$ cat src/rtl/from_serial_pkg.sv
// ============================================================================
// Module   : from_serial_pkg
// Brief    : Shared sizing helpers for the from_serial deserializer.
// Revision : 1.0
// ============================================================================
`default_nettype none

package from_serial_pkg;

  function automatic int ceil_div(input int a, input int b);
    return (a + b - 1) / b;
  endfunction

  // Slice counter needs at least one bit even for single-slice frames.
  function automatic int cnt_width(input int n);
    return (n <= 1) ? 1 : $clog2(n);
  endfunction

endpackage

`default_nettype wire

$ cat src/rtl/from_serial_lane.sv
// ============================================================================
// Module   : from_serial_lane
// Brief    : One lane: slice accumulator plus registered output word.
// Revision : 1.0
// ============================================================================
`default_nettype none

module from_serial_lane
  import from_serial_pkg::*;
#(
  parameter int BW_IN  = 2,
  parameter int BW_OUT = 8,
  parameter int NO_CYC = 4,
  parameter int CNT_W  = 2
) (
  input  logic              clk,
  input  logic              rst,
  input  logic [BW_IN-1:0]  slice_i,
  input  logic [CNT_W-1:0]  idx_i,
  input  logic              wr_en_i,
  input  logic              ld_en_i,
  output logic [BW_OUT-1:0] word_o
);

  localparam int ACC_W = NO_CYC * BW_IN;

  logic [ACC_W-1:0]  acc_q;
  logic [ACC_W-1:0]  acc_d;
  logic [ACC_W-1:0]  merged;
  logic [BW_OUT-1:0] word_q;
  logic [BW_OUT-1:0] word_d;

  // The final slice is merged combinationally so the word loads on the same edge.
  always_comb begin
    merged = acc_q;
    for (int k = 0; k < NO_CYC; k++) begin
      if (idx_i == CNT_W'(k)) begin
        merged[k*BW_IN +: BW_IN] = slice_i;
      end
    end
    acc_d  = wr_en_i ? merged : acc_q;
    word_d = ld_en_i ? merged[BW_OUT-1:0] : word_q;
  end

  always_ff @(posedge clk) begin
    if (rst) begin
      acc_q  <= '0;
      word_q <= '0;
    end else begin
      acc_q  <= acc_d;
      word_q <= word_d;
    end
  end

  assign word_o = word_q;

endmodule

`default_nettype wire

$ cat src/rtl/from_serial.sv
// ============================================================================
// Module   : from_serial
// Brief    : Multi-lane serial-to-parallel deserializer with truncation flag.
// Revision : 1.0
// ============================================================================
`default_nettype none

module from_serial
  import from_serial_pkg::*;
#(
  parameter int NO_CH  = 10,
  parameter int BW_IN  = 2,
  parameter int BW_OUT = 8
) (
  input  logic                          clk,
  input  logic                          rst,
  input  logic                          vld_in,
  input  logic [NO_CH-1:0][BW_IN-1:0]   data_in,
  output logic                          vld_out,
  output logic [NO_CH-1:0][BW_OUT-1:0]  data_out,
  output logic                          err_out
);

  localparam int NO_CYC = ceil_div(BW_OUT, BW_IN);
  localparam int CNT_W  = cnt_width(NO_CYC);
  localparam logic [CNT_W-1:0] CNT_LAST = CNT_W'(NO_CYC - 1);

  logic [CNT_W-1:0] cnt_q;
  logic [CNT_W-1:0] cnt_d;
  logic             vld_q;
  logic             vld_d;
  logic             err_q;
  logic             err_d;
  logic             wr_en;
  logic             ld_en;
  logic             last;

  always_ff @(posedge clk) begin
    if (rst) begin
      cnt_q <= '0;
      vld_q <= 1'b0;
      err_q <= 1'b0;
    end else begin
      cnt_q <= cnt_d;
      vld_q <= vld_d;
      err_q <= err_d;
    end
  end

  assign last = (cnt_q == CNT_LAST);

  // A valid gap while collecting discards the partial frame and flags it.
  always_comb begin
    cnt_d = cnt_q;
    vld_d = 1'b0;
    err_d = 1'b0;
    if (vld_in) begin
      if (last) begin
        cnt_d = '0;
        vld_d = 1'b1;
      end else begin
        cnt_d = cnt_q + CNT_W'(1);
      end
    end else if (cnt_q != '0) begin
      cnt_d = '0;
      err_d = 1'b1;
    end
  end

  always_comb begin
    wr_en = vld_in;
    ld_en = vld_in && last;
  end

  for (genvar g = 0; g < NO_CH; g++) begin : g_lane
    from_serial_lane #(
      .BW_IN  (BW_IN),
      .BW_OUT (BW_OUT),
      .NO_CYC (NO_CYC),
      .CNT_W  (CNT_W)
    ) u_lane (
      .clk     (clk),
      .rst     (rst),
      .slice_i (data_in[g]),
      .idx_i   (cnt_q),
      .wr_en_i (wr_en),
      .ld_en_i (ld_en),
      .word_o  (data_out[g])
    );
  end

  assign vld_out = vld_q;
  assign err_out = err_q;

endmodule

`default_nettype wire

$ cat config.mk
export PLATFORM = asap7
export DESIGN_NAME = from_serial
export DESIGN_NICKNAME = d
export VERILOG_FILES = /design/src/rtl/from_serial_pkg.sv /design/src/rtl/from_serial_lane.sv /design/src/rtl/from_serial.sv
export SDC_FILE = /design/constraint.sdc
export NUM_CORES = 1
export LEC_CHECK = 0
export ABC_CLOCK_PERIOD_IN_PS = 140
export BUFFER_PORTS_ARGS = -buffer_cell BUFx2_ASAP7_75t_R
export CAP_MARGIN = 20
export CORE_UTILIZATION = 52
export CORNER = BC
export DETAILED_ROUTE_END_ITERATION = 8
export PLACE_DENSITY = 0.78
export REMOVE_ABC_BUFFERS = 1
export SYNTH_ARGS = -nofsm -noshare
export SYNTH_HDL_FRONTEND = slang
export SYNTH_SLANG_ARGS = --single-unit
$ cat constraint.sdc
# times in ps, capacitances in fF
create_clock -name clk -period 140 [get_ports clk]
set_input_delay 28 -clock clk [delete_from_list [all_inputs] [get_ports clk]]
set_output_delay 28 -clock clk [all_outputs]
set_load 5 [all_outputs]
==> impl_results.md, run 1 <==
* Outcome: finished with violations
* Failing checks: negative setup slack
* Clock power frac at 0.463
* Post-synthesis cell count at between 600 and 700
* Final hold vios at 0
* Top-area cell type share of the netlist area at 0.4674
* Global-route wire length before repair at 3741 um
* Top cells by area, synth: DFFHQNx1 (47%), AOI211x1 (12%), AO22x1 (8.0%)
* DIE AREA at 229.3 um2
* Port-buffer cells at 104
* Power per Cell Area at 28470 nW/um2
* CP Capture Type: output pin
* Root Driver: BUFx4
* CP top delay family: flip-flops
* Share of cells above drive strength 1 at 0.4772
* # clock sinks at 144
* Num ports at 105
* Total Wirelength at between 2000 and 3000 um
* Synthesized area at 89.84 um2
* CTS tree: done
* Placed cell areas at approximately 99 um2
* Cell-internal power at approximately 0.0029 W
* Core Region at ~170 um2
* Peak supply drop at ~13000 uV
* Initial core utilization at 0.5305
* Setup Viol. Count Final at 222
* Antenna cells at 0
* Worst-path clk slew at 14 ps
* Multi-input gate area at 41.19 um2
* CP Data Arrival Time at 134 ps
* Height of the chip at 15.14 um
* Post-layout minimum cycle time at roughly 160 ps
* Crit path kind: register to output pin
* Logic pwr share at 0.101
* Rows at 48
* Pwr Total at 0.003725 W
* Vias in the first global route at 6948
* Critical Path Max Stage Delay at 41 ps
* Register area at between 40 and 50 um2
* CP max stage cell: DFFHQNx1
* Most common cell in the synthesized netlist: DFFHQNx1
* Worst path cell trace: INVx1, BUFx3
* Largest net degree at the start of global routing at 23
* Net Sw Frac at 0.2343
* Peak fanout along the critical path at 2
* Fin cells at 1016
* Chip width at 15.14 um
* GP Congestion at 0.5822
* Fin nets at 930
* Path category of the worst min-delay check: input port to register
* Worst Max-Slew Pin Slew at 51.12 ps
* Flop pwr share at 0.436
* DR vias at ~7800
* HPWL Detailed at between 1000 and 1500 um
* Relative slew slack at 0.8402
* Psw at 0.0008726 W
* Slew Limit Fails at 0
* Post-synthesis sequential area ratio at 0.4674
* Avg WL per Cell at 2.674 um
* Top post-synthesis cells by count: DFFHQNx1 (144), INVx1 (82), NOR2x1 (81)
* Syn Area/Cell at about 0.14 um2
* Req. time, crit path at 112 ps
* Crit path buffers/inverters at 2
* Hold slack at about 6.7 ps
* Antenna Nets Post-Route at 0
* Max cap viols at 0
* Post-synthesis cell type count at 22
* Finished Cell Area at about 130 um2
* Placed cell count at 796
* Layout area overhead at 45.62%
* DRT iter0 DRCs at 164
* Startpoint types: register
* Via density at 7.662
* Final global-route overflow total at 0
* # DRC at 0
* Tcrit/Tclk final at 1.158
* CTS H-Tree Depth at 4
* Bufs on Longest Clock Path at 2
* Lkg Pwr at 99.46 nW
* Num CTS Buffers at 17
* Fillers at 586
* Clk_skew at 2.955 ps
* Warnings, synthesis at 1
* Synth Register Bits at 144
* Leading area contributor after synthesis: DFFHQNx1
* Ys async rst share at 0
* Ys flop type: DFFHQNx1
* Unrepaired setup endpoints after global routing: yes
* Setup ws final at -22.15 ps
* F_max at 6167 MHz
* Overall Global Routing Usage at 0.1298
* Skew-Pair Late Insertion Delay at 62 ps
* DRT Pass-1 Iters at 6
==> placed cells by master, fill, tap and decap left out, drive strengths merged <==
master  count
BUF       358
AND4       66
AO21       25
NAND2       1
XOR2        1
AOI211     60
OA211       1
AND3        5
INV        95
NOR2       81
OR2         3
AO22       55
AND5       23
OR3         2
DFFHQN    144
==> worst reg2reg max path, stage by stage (launching register included) <==
cell,delay [ps]
DFFHQNx2,52
BUFx6f,19
INVx6,9
AND4x2,36
BUFx6f,19
AO22x2,19
==> final timing paths <==
check	start	slack, ps	end	cells after the start
setup reg to reg	cnt_q[0]$_SDFFE_PP0P_	-21	g_lane[7].u_lane.acc_q[3]$_SDFFE_PP0P_	5
hold / removal	data_in[5]	7	g_lane[2].u_lane.acc_q[1]$_SDFFE_PP0P_	4
hold reg to reg	g_lane[4].u_lane.word_o[3]$_SDFFE_PP0P_	43	g_lane[4].u_lane.word_o[3]$_SDFFE_PP0P_	1
setup / recovery	g_lane[5].u_lane.word_o[6]$_SDFFE_PP0P_	-22	data_out[46]	2
==> cell type report <==
type                       instances  share of cell area
clock buffer                      27             0.04090
timing repair buffer             331              0.2658
sequential                       144              0.3212
multi-input combinational        323              0.3148
inverter                          86             0.03042
clock inverter                     5            0.003009
timing repair inverter             4            0.002452
tap                               96             0.02140
==> per-layer routing <==
| layer | vias to the layer above | wire length, um | global-route usage | part of all wire |
|---|---|---|---|---|
| M3 | 799 | 1379 | 0.2671 | 0.51 |
| M2 | 4083 | 842 | 0.2802 | 0.31 |
| M5 | 4 | 130 | 0.04883 | 0.048 |
| M1 | 2757 | - | - | - |
| M6 | 0 | 7 | 0 | 0.0026 |
| M4 | 142 | 358 | 0.03623 | 0.13 |
| M7 | - | 0 | 0 | 0 |
==> registers in the layout, summed over array words and instances (netlist names) <==
register / flops
vld_out: 1
err_out: 1
g_lane.u_lane.word_o: 80
g_lane.u_lane.acc_q: 60
cnt_q: 2
==> logic make-up after synthesis <==
family | synth area share
XOR/XNOR | 0.001785
AND/OR/NAND/NOR | 0.1905
buffers and inverters | 0.1170
AO/OA/AOI/OAI | 0.2233
flip-flops | 0.4674
==> what timing repair did <==
action / in CTS / in global routing
setup buffers: 89 / 25
endpoints found under the hold margin: 69 / 0
endpoints found under the setup margin: 205 / 223
gates resized for setup: 202 / 33
cloned: 33 / 7
hold buffers: 39 / 0
pin swaps: 63 / 35
==> power by group through the flow <==
stage	Clock (W)	Combinational [W]	Sequential [W]
3_3_place_gp	0	0.000236	0.00167
2_1_floorplan	0	0.0000915	0.00167
5_1_grt	0.00176	0.000384	0.00162
4_1_cts	0.00170	0.000343	0.00162
6_report	0.00172	0.000377	0.00162
3_5_place_dp	0	0.000238	0.00167
==> stage by stage <==
step	setup TNS, ps	utilization	setup slack (ps)
after global placement	-1121	0.5870	-12.55
after CTS	-2036	0.7458	-18.06
final	-3013	0.7725	-22.15
after detailed placement	-1262	0.5870	-14.51
after global routing	-3715	0.7725	-26.32
after floorplan	-18959	-	-192.3
No activity file was read; power rests on OpenSTA's default activity.
==> run 2: changes to the inputs <==
- HOLD_SLACK_MARGIN: unset -> 8.0
==> run 2 against run 1 <==
The run still ends with negative setup slack unresolved; via count rose by 0.37%; design area unchanged; die area stayed put; clock skew up 0.054 ps; sequential power about the same; clock power about the same; non-clock buffer count is 13 higher; setup slack gained 0.31 ps; maximum frequency rose by 0.19%; global-route usage hardly changed; largest power group unchanged; highest routed layer is now M5.
==> impl_results.md, run 2 (synthesized netlist as in run 1, its figures left out) <==
* GP Congestion at 0.5822 (unchanged)
* F_max at 6179 MHz (+0.19%)
* Layout area overhead at 45.62% (unchanged)
* Share of cells above drive strength 1 at 0.4796 (+0.002440)
* Final hold vios at 0 (unchanged)
* Antenna cells at 0 (unchanged)
* Via density at 7.601 (-0.80%)
* Rows at 48 (unchanged)
* Placed cell count at 796 (unchanged)
* Global-route wire length before repair at 3744 um (about the same)
* DIE AREA at 229.3 um2 (unchanged)
* Overall Global Routing Usage at 0.1297 (about the same)
* Peak supply drop at 11640 uV (-11%)
* Final global-route overflow total at 0 (unchanged)
* Avg WL per Cell at 2.582 um (-3.5%)
* Chip width at 15.14 um (unchanged)
* Peak fanout along the critical path at 6 (+4)
* Routed wl M4 at 337 um (-5.9%)
* Path category of the worst min-delay check: input port to register
* CTS H-Tree Depth at 4 (unchanged)
* Setup TNS at -2816 ps (+197.2 ps)
* DR vias at 7814 (+0.37%)
* Req. time, crit path at 188 ps (+76 ps)
* Lkg Pwr at 99.03 nW (-0.43%)
* Setup Slack @ Placement at -14.51 ps (unchanged)
* Total Wirelength at 2654 um (-2.3%)
* Fin cells at 1028 (+1.2%)
* Initial core utilization at 0.5305 (unchanged)
* Port-buffer cells at 104 (unchanged)
* # DRC at 0 (unchanged)
* HPWL Detailed at 1223 um (unchanged)
* Root Driver: BUFx4
* DRT Pass-1 Iters at 4 (-2)
* Hold slack at 10.47 ps (+3.785 ps)
* Power per Cell Area at 28410 nW/um2 (-0.21%)
* Core Region at 169.4 um2 (unchanged)
* Post-layout minimum cycle time at 161.8 ps (-0.3140 ps)
* Commonest cells after routing, fill and taps aside: BUFx3 (201), DFFHQNx1 (142), INVx1 (82)
* Skew-Pair Late Insertion Delay at 61 ps (about the same)
* DRT iter0 DRCs at 199 (+21%)
* Fin nets at 942 (+1.3%)
* CTS tree: done
* Largest net degree at the start of global routing at 23 (unchanged)
* Worst-path clk slew at 13 ps (about the same)
* Setup Viol. Count Final at 222 (unchanged)
* Relative slew slack at 0.8321 (-0.008140)
* Setup ws final at -21.84 ps (+0.3140 ps)
* Slew Limit Fails at 0 (unchanged)
* Startpoint types: register
* Tcrit/Tclk final at 1.156 (-0.002243)
* M3 wire length at 1355 um (-1.7%)
* Bufs on Longest Clock Path at 2 (unchanged)
* Max reg flops at 80 (unchanged)
* Worst Max-Slew Pin Slew at 53.73 ps (+2.605 ps)
* Num ports at 105 (unchanged)
* CP Data Arrival Time at 209 ps (+75 ps)
* Antenna Nets Post-Route at 0 (unchanged)
* Failing checks: negative setup slack
* Num CTS Buffers at 17 (unchanged)
* # clock sinks at 144 (unchanged)
* Wl on M2 at 863 um (+2.5%)
* Clk_skew at 3.010 ps (+0.05443 ps)
* Outcome: finished with violations
* Commonest non-fill, non-tap cell in the layout: BUFx3
* Crit path kind: register to register
* CP Capture Type: register
* Vias in the first global route at 6989 (+0.59%)
* Height of the chip at 15.14 um (unchanged)
* Max cap viols at 0 (unchanged)
* Unrepaired setup endpoints after global routing: yes
run 2: final timing paths:
path / startpoint / to / slack [ps] / cells after the start
max: cnt_q[1]$_SDFFE_PP0P_ / g_lane[9].u_lane.word_o[1]$_SDFFE_PP0P_ / -22 / 5
min: data_in[10] / g_lane[5].u_lane.acc_q[2]$_SDFFE_PP0P_ / 10 / 4
max reg2reg: cnt_q[1]$_SDFFE_PP0P_ / g_lane[9].u_lane.word_o[1]$_SDFFE_PP0P_ / -22 / 5
min reg2reg: g_lane[4].u_lane.word_o[3]$_SDFFE_PP0P_ / g_lane[4].u_lane.word_o[3]$_SDFFE_PP0P_ / 44 / 1
run 2: layer usage:
layer  GRT usage  part of all wire
M7             0                 0
M6             0                 0
M5       0.03986             0.036
M4       0.03347              0.13
M3        0.2702              0.51
M2        0.2863              0.33
run 2: layout make-up:
| type | count | area [um2] |
|---|---|---|
| Clock inverter | 5 | 0.3937 |
| Clock buffer | 27 | 5.351 |
| Sequential cell | 144 | 42.02 |
| Fill cell | 586 | 38.53 |
| Timing Repair Buffer | 344 | 35.40 |
| Tap cell | 96 | 2.799 |
| Inverter | 86 | 3.980 |
| Multi-Input combinational cell | 322 | 40.53 |
| Timing Repair inverter | 4 | 0.3499 |
run 2: power by group:
| part | switching, W | internal [W] |
|---|---|---|
| Combinational | 0.000200 | 0.000175 |
| Clock | 0.000641 | 0.00108 |
| Sequential | 0.0000244 | 0.00160 |
run 2: metrics by stage:
stage	cell area (um2)	total power, W	util
after floorplan	83.19	0.001760	-
after global placement	99.42	0.001905	0.5870
after detailed placement	99.42	0.001908	0.5870
after CTS	127.3	0.003676	0.7514
after global routing	130.8	0.003762	0.7725
final	130.8	0.003717	0.7725
run 2: repair_timing:
action,CTS,global route
endpoints found under the hold margin,83,1
pin swaps,63,13
setup endpoints to repair,205,223
hold buffers,52,1
setup buffers,89,28
gates resized for setup,202,19
gates cloned,33,3
run 2: worst max-delay path: stages, from the launching register on:
cell and delay [ps]:
DFFHQNx2 50, OR3x2 33, BUFx6f 20, BUFx6f 16
BUFx12f 14, AOI211x1 12
==> run 3: changes to the inputs <==
- SKIP_LAST_GASP: unset -> 1
==> run 3 against run 2 <==
Cell count grew 0.29%; sequential cell count is the same; the flow still finishes with violations (negative setup slack); maximum frequency shrank 3.0%; global-route usage shrank 0.057 points; first-iteration DRC count grew 17%.
==> impl_results.md, run 3 (synthesized netlist as in run 1, its figures left out) <==
* Crit path top cell by count: BUFx6f
* Num ports at 105 (unchanged)
* Power per Cell Area at 28480 nW/um2 (+0.23%)
* Final hold vios at 0 (unchanged)
* Slew Limit Fails at 0 (unchanged)
* Post-layout minimum cycle time at 166.9 ps (+5.018 ps)
* CP top delay family: buffers and inverters
* Skew-Pair Late Insertion Delay at 64 ps (+2 ps)
* CP Capture Type: register
* Peak fanout along the critical path at 6 (unchanged)
* CTS H-Tree Depth at 4 (unchanged)
* Antenna Nets Post-Route at 0 (unchanged)
* Max reg flops at 80 (unchanged)
* Worst Max-Slew Pin Slew at 64.15 ps (+10.42 ps)
* Antenna cells at 0 (unchanged)
* Root Driver: BUFx4
* Global-route wire length before repair at 3723 um (-0.56%)
* DRT iter0 DRCs at 233 (+17%)
* Max cap viols at 0 (unchanged)
* Setup ws final at -26.85 ps (-5.017 ps)
* Peak supply drop at 11200 uV (-3.8%)
* Commonest non-fill, non-tap cell in the layout: BUFx3
* Critical Path Max Stage Delay at 49 ps (about the same)
* Unrepaired setup endpoints after global routing: yes
* Total Wirelength at 2779 um (+4.7%)
* Relative slew slack at 0.7995 (-0.03257)
* Overall Global Routing Usage at 0.1291 (-0.0005720)
* Failing checks: negative setup slack
* Crit path buffers/inverters at 3 (unchanged)
* Num CTS Buffers at 17 (unchanged)
* Share of cells above drive strength 1 at 0.4845 (+0.004878)
* Finished Core Util at 0.7745 (+0.002066)
* CP Data Arrival Time at 214 ps (+4 ps)
* Path category of the worst min-delay check: input port to register
* Port-buffer cells at 104 (unchanged)
* DRT Pass-1 Iters at 4 (unchanged)
* Setup Viol. Count Final at 221 (-0.45%)
* Placed cell areas at 99.42 um2 (unchanged)
* Final global-route overflow total at 0 (unchanged)
* Tcrit/Tclk final at 1.192 (+0.03584)
* Avg WL per Cell at 2.695 um (+4.4%)
* Chip width at 15.14 um (unchanged)
* # clock sinks at 144 (unchanged)
* Lkg Pwr at 99.06 nW (about the same)
* Initial core utilization at 0.5305 (unchanged)
* Crit path kind: register to register
* CTS tree: done
* GP Congestion at 0.5822 (unchanged)
* Bufs on Longest Clock Path at 2 (unchanged)
* Core Region at 169.4 um2 (unchanged)
* Startpoint types: register
* CP max stage cell: DFFHQNx2
* # DRC at 0 (unchanged)
* DR vias at 7944 (+1.7%)
* Commonest cells after routing, fill and taps aside: BUFx3 (197), DFFHQNx1 (142), INVx1 (82)
* Rows at 48 (unchanged)
* F_max at 5993 MHz (-3.0%)
* Finished Cell Area at 131.2 um2 (+0.27%)
* Layout area overhead at 46.01%
* DIE AREA at 229.3 um2 (unchanged)
* Clk_skew at 7.515 ps (+4.505 ps)
* Worst path cell trace: OR3x2, BUFx6f, BUFx6f, BUFx12f, AOI211x1
* Worst-path clk slew at 13 ps (about the same)
* Req. time, crit path at 187 ps (about the same)
* Largest net degree at the start of global routing at 23 (unchanged)
* Height of the chip at 15.14 um (unchanged)
* HPWL Detailed at 1223 um (unchanged)
* Fin nets at 945 (+0.32%)
* Outcome: finished with violations
* Vias in the first global route at 7050 (+0.87%)
* Via density at 7.705 (+1.4%)
## run 3: cell count changes in the layout (fill, tap and decap cells not counted)
cell     delta
AO22x1      -2
OR2x6       +1
BUFx2       +2
BUFx6f      +5
BUFx4f      +2
BUFx3       -4
BUFx12f     -3
AND5x2      +1
AO22x2      +2
AND5x1      -1
## run 3: timing repair
item / CTS / global route
pin swaps: 46 / 35
endpoints found under the hold margin: 83 / 2
setup endpoints to repair: 205 / 223
gates resized for setup: 192 / 32
setup buffers: 89 / 23
cloned: 33 / 5
hold buffers: 53 / 2
## run 3: per-stage QoR
stage	power, W	setup WS (ps)	setup TNS, ps	hold WS (ps)	cells
final	0.003735	-26.85	-3260	10.39	1031
after global routing	0.003777	-28.51	-3801	8.767	1031
after CTS	0.003672	-18.06	-2099	8.350	1002
after detailed placement	0.001908	-14.51	-1262	40.25	796
after global placement	0.001905	-12.55	-1121	40.24	796
after floorplan	0.001760	-192.3	-18959	23.26	549
## run 3: worst paths after layout
path | from | end | slack (ps) | cells after the start
worst max-delay path | cnt_q[1]$_SDFFE_PP0P_ | g_lane[0].u_lane.word_o[0]$_SDFFE_PP0P_ | -27 | 5
worst min-delay path | data_in[14] | g_lane[7].u_lane.acc_q[0]$_SDFFE_PP0P_ | 10 | 4
worst max register to register | cnt_q[1]$_SDFFE_PP0P_ | g_lane[0].u_lane.word_o[0]$_SDFFE_PP0P_ | -27 | 5
worst min register to register | g_lane[4].u_lane.word_o[3]$_SDFFE_PP0P_ | g_lane[4].u_lane.word_o[3]$_SDFFE_PP0P_ | 43 | 1
## run 3: worst min-delay path, cell delays in order
cell,delay (ps)
BUFx2,10
BUFx2,14
BUFx2,15
AO22x2,15
## run 3: layout make-up
cell class	instances	area, um2
fillers	569	38.19
inverters	86	3.980
well taps	96	2.799
repair inverters	4	0.3499
flip-flops and latches	144	42.02
repair buffers	346	35.37
multi-input cells	323	40.91
clock buffers	27	5.351
clock inverters	5	0.3937
## run 3: layer usage
layer  up-vias  part of all wire  GRT usage  wire length (um)
M6           0                 0          0                 0
M4         132              0.13    0.04019               373
M3         792              0.50     0.2672              1395
M5           0             0.042    0.03734               116
M7           -                 0          0                 0
M1        2787                 -          -                 -
M2        4233              0.32     0.2831               892
## run 3: report_power, final
group          leakage, nW  switching [W]  internal [W]  total, W
Combinational         69.9       0.000205      0.000177  0.000382
Clock                 5.34       0.000651       0.00108   0.00173
Sequential            23.8      0.0000249       0.00160   0.00162
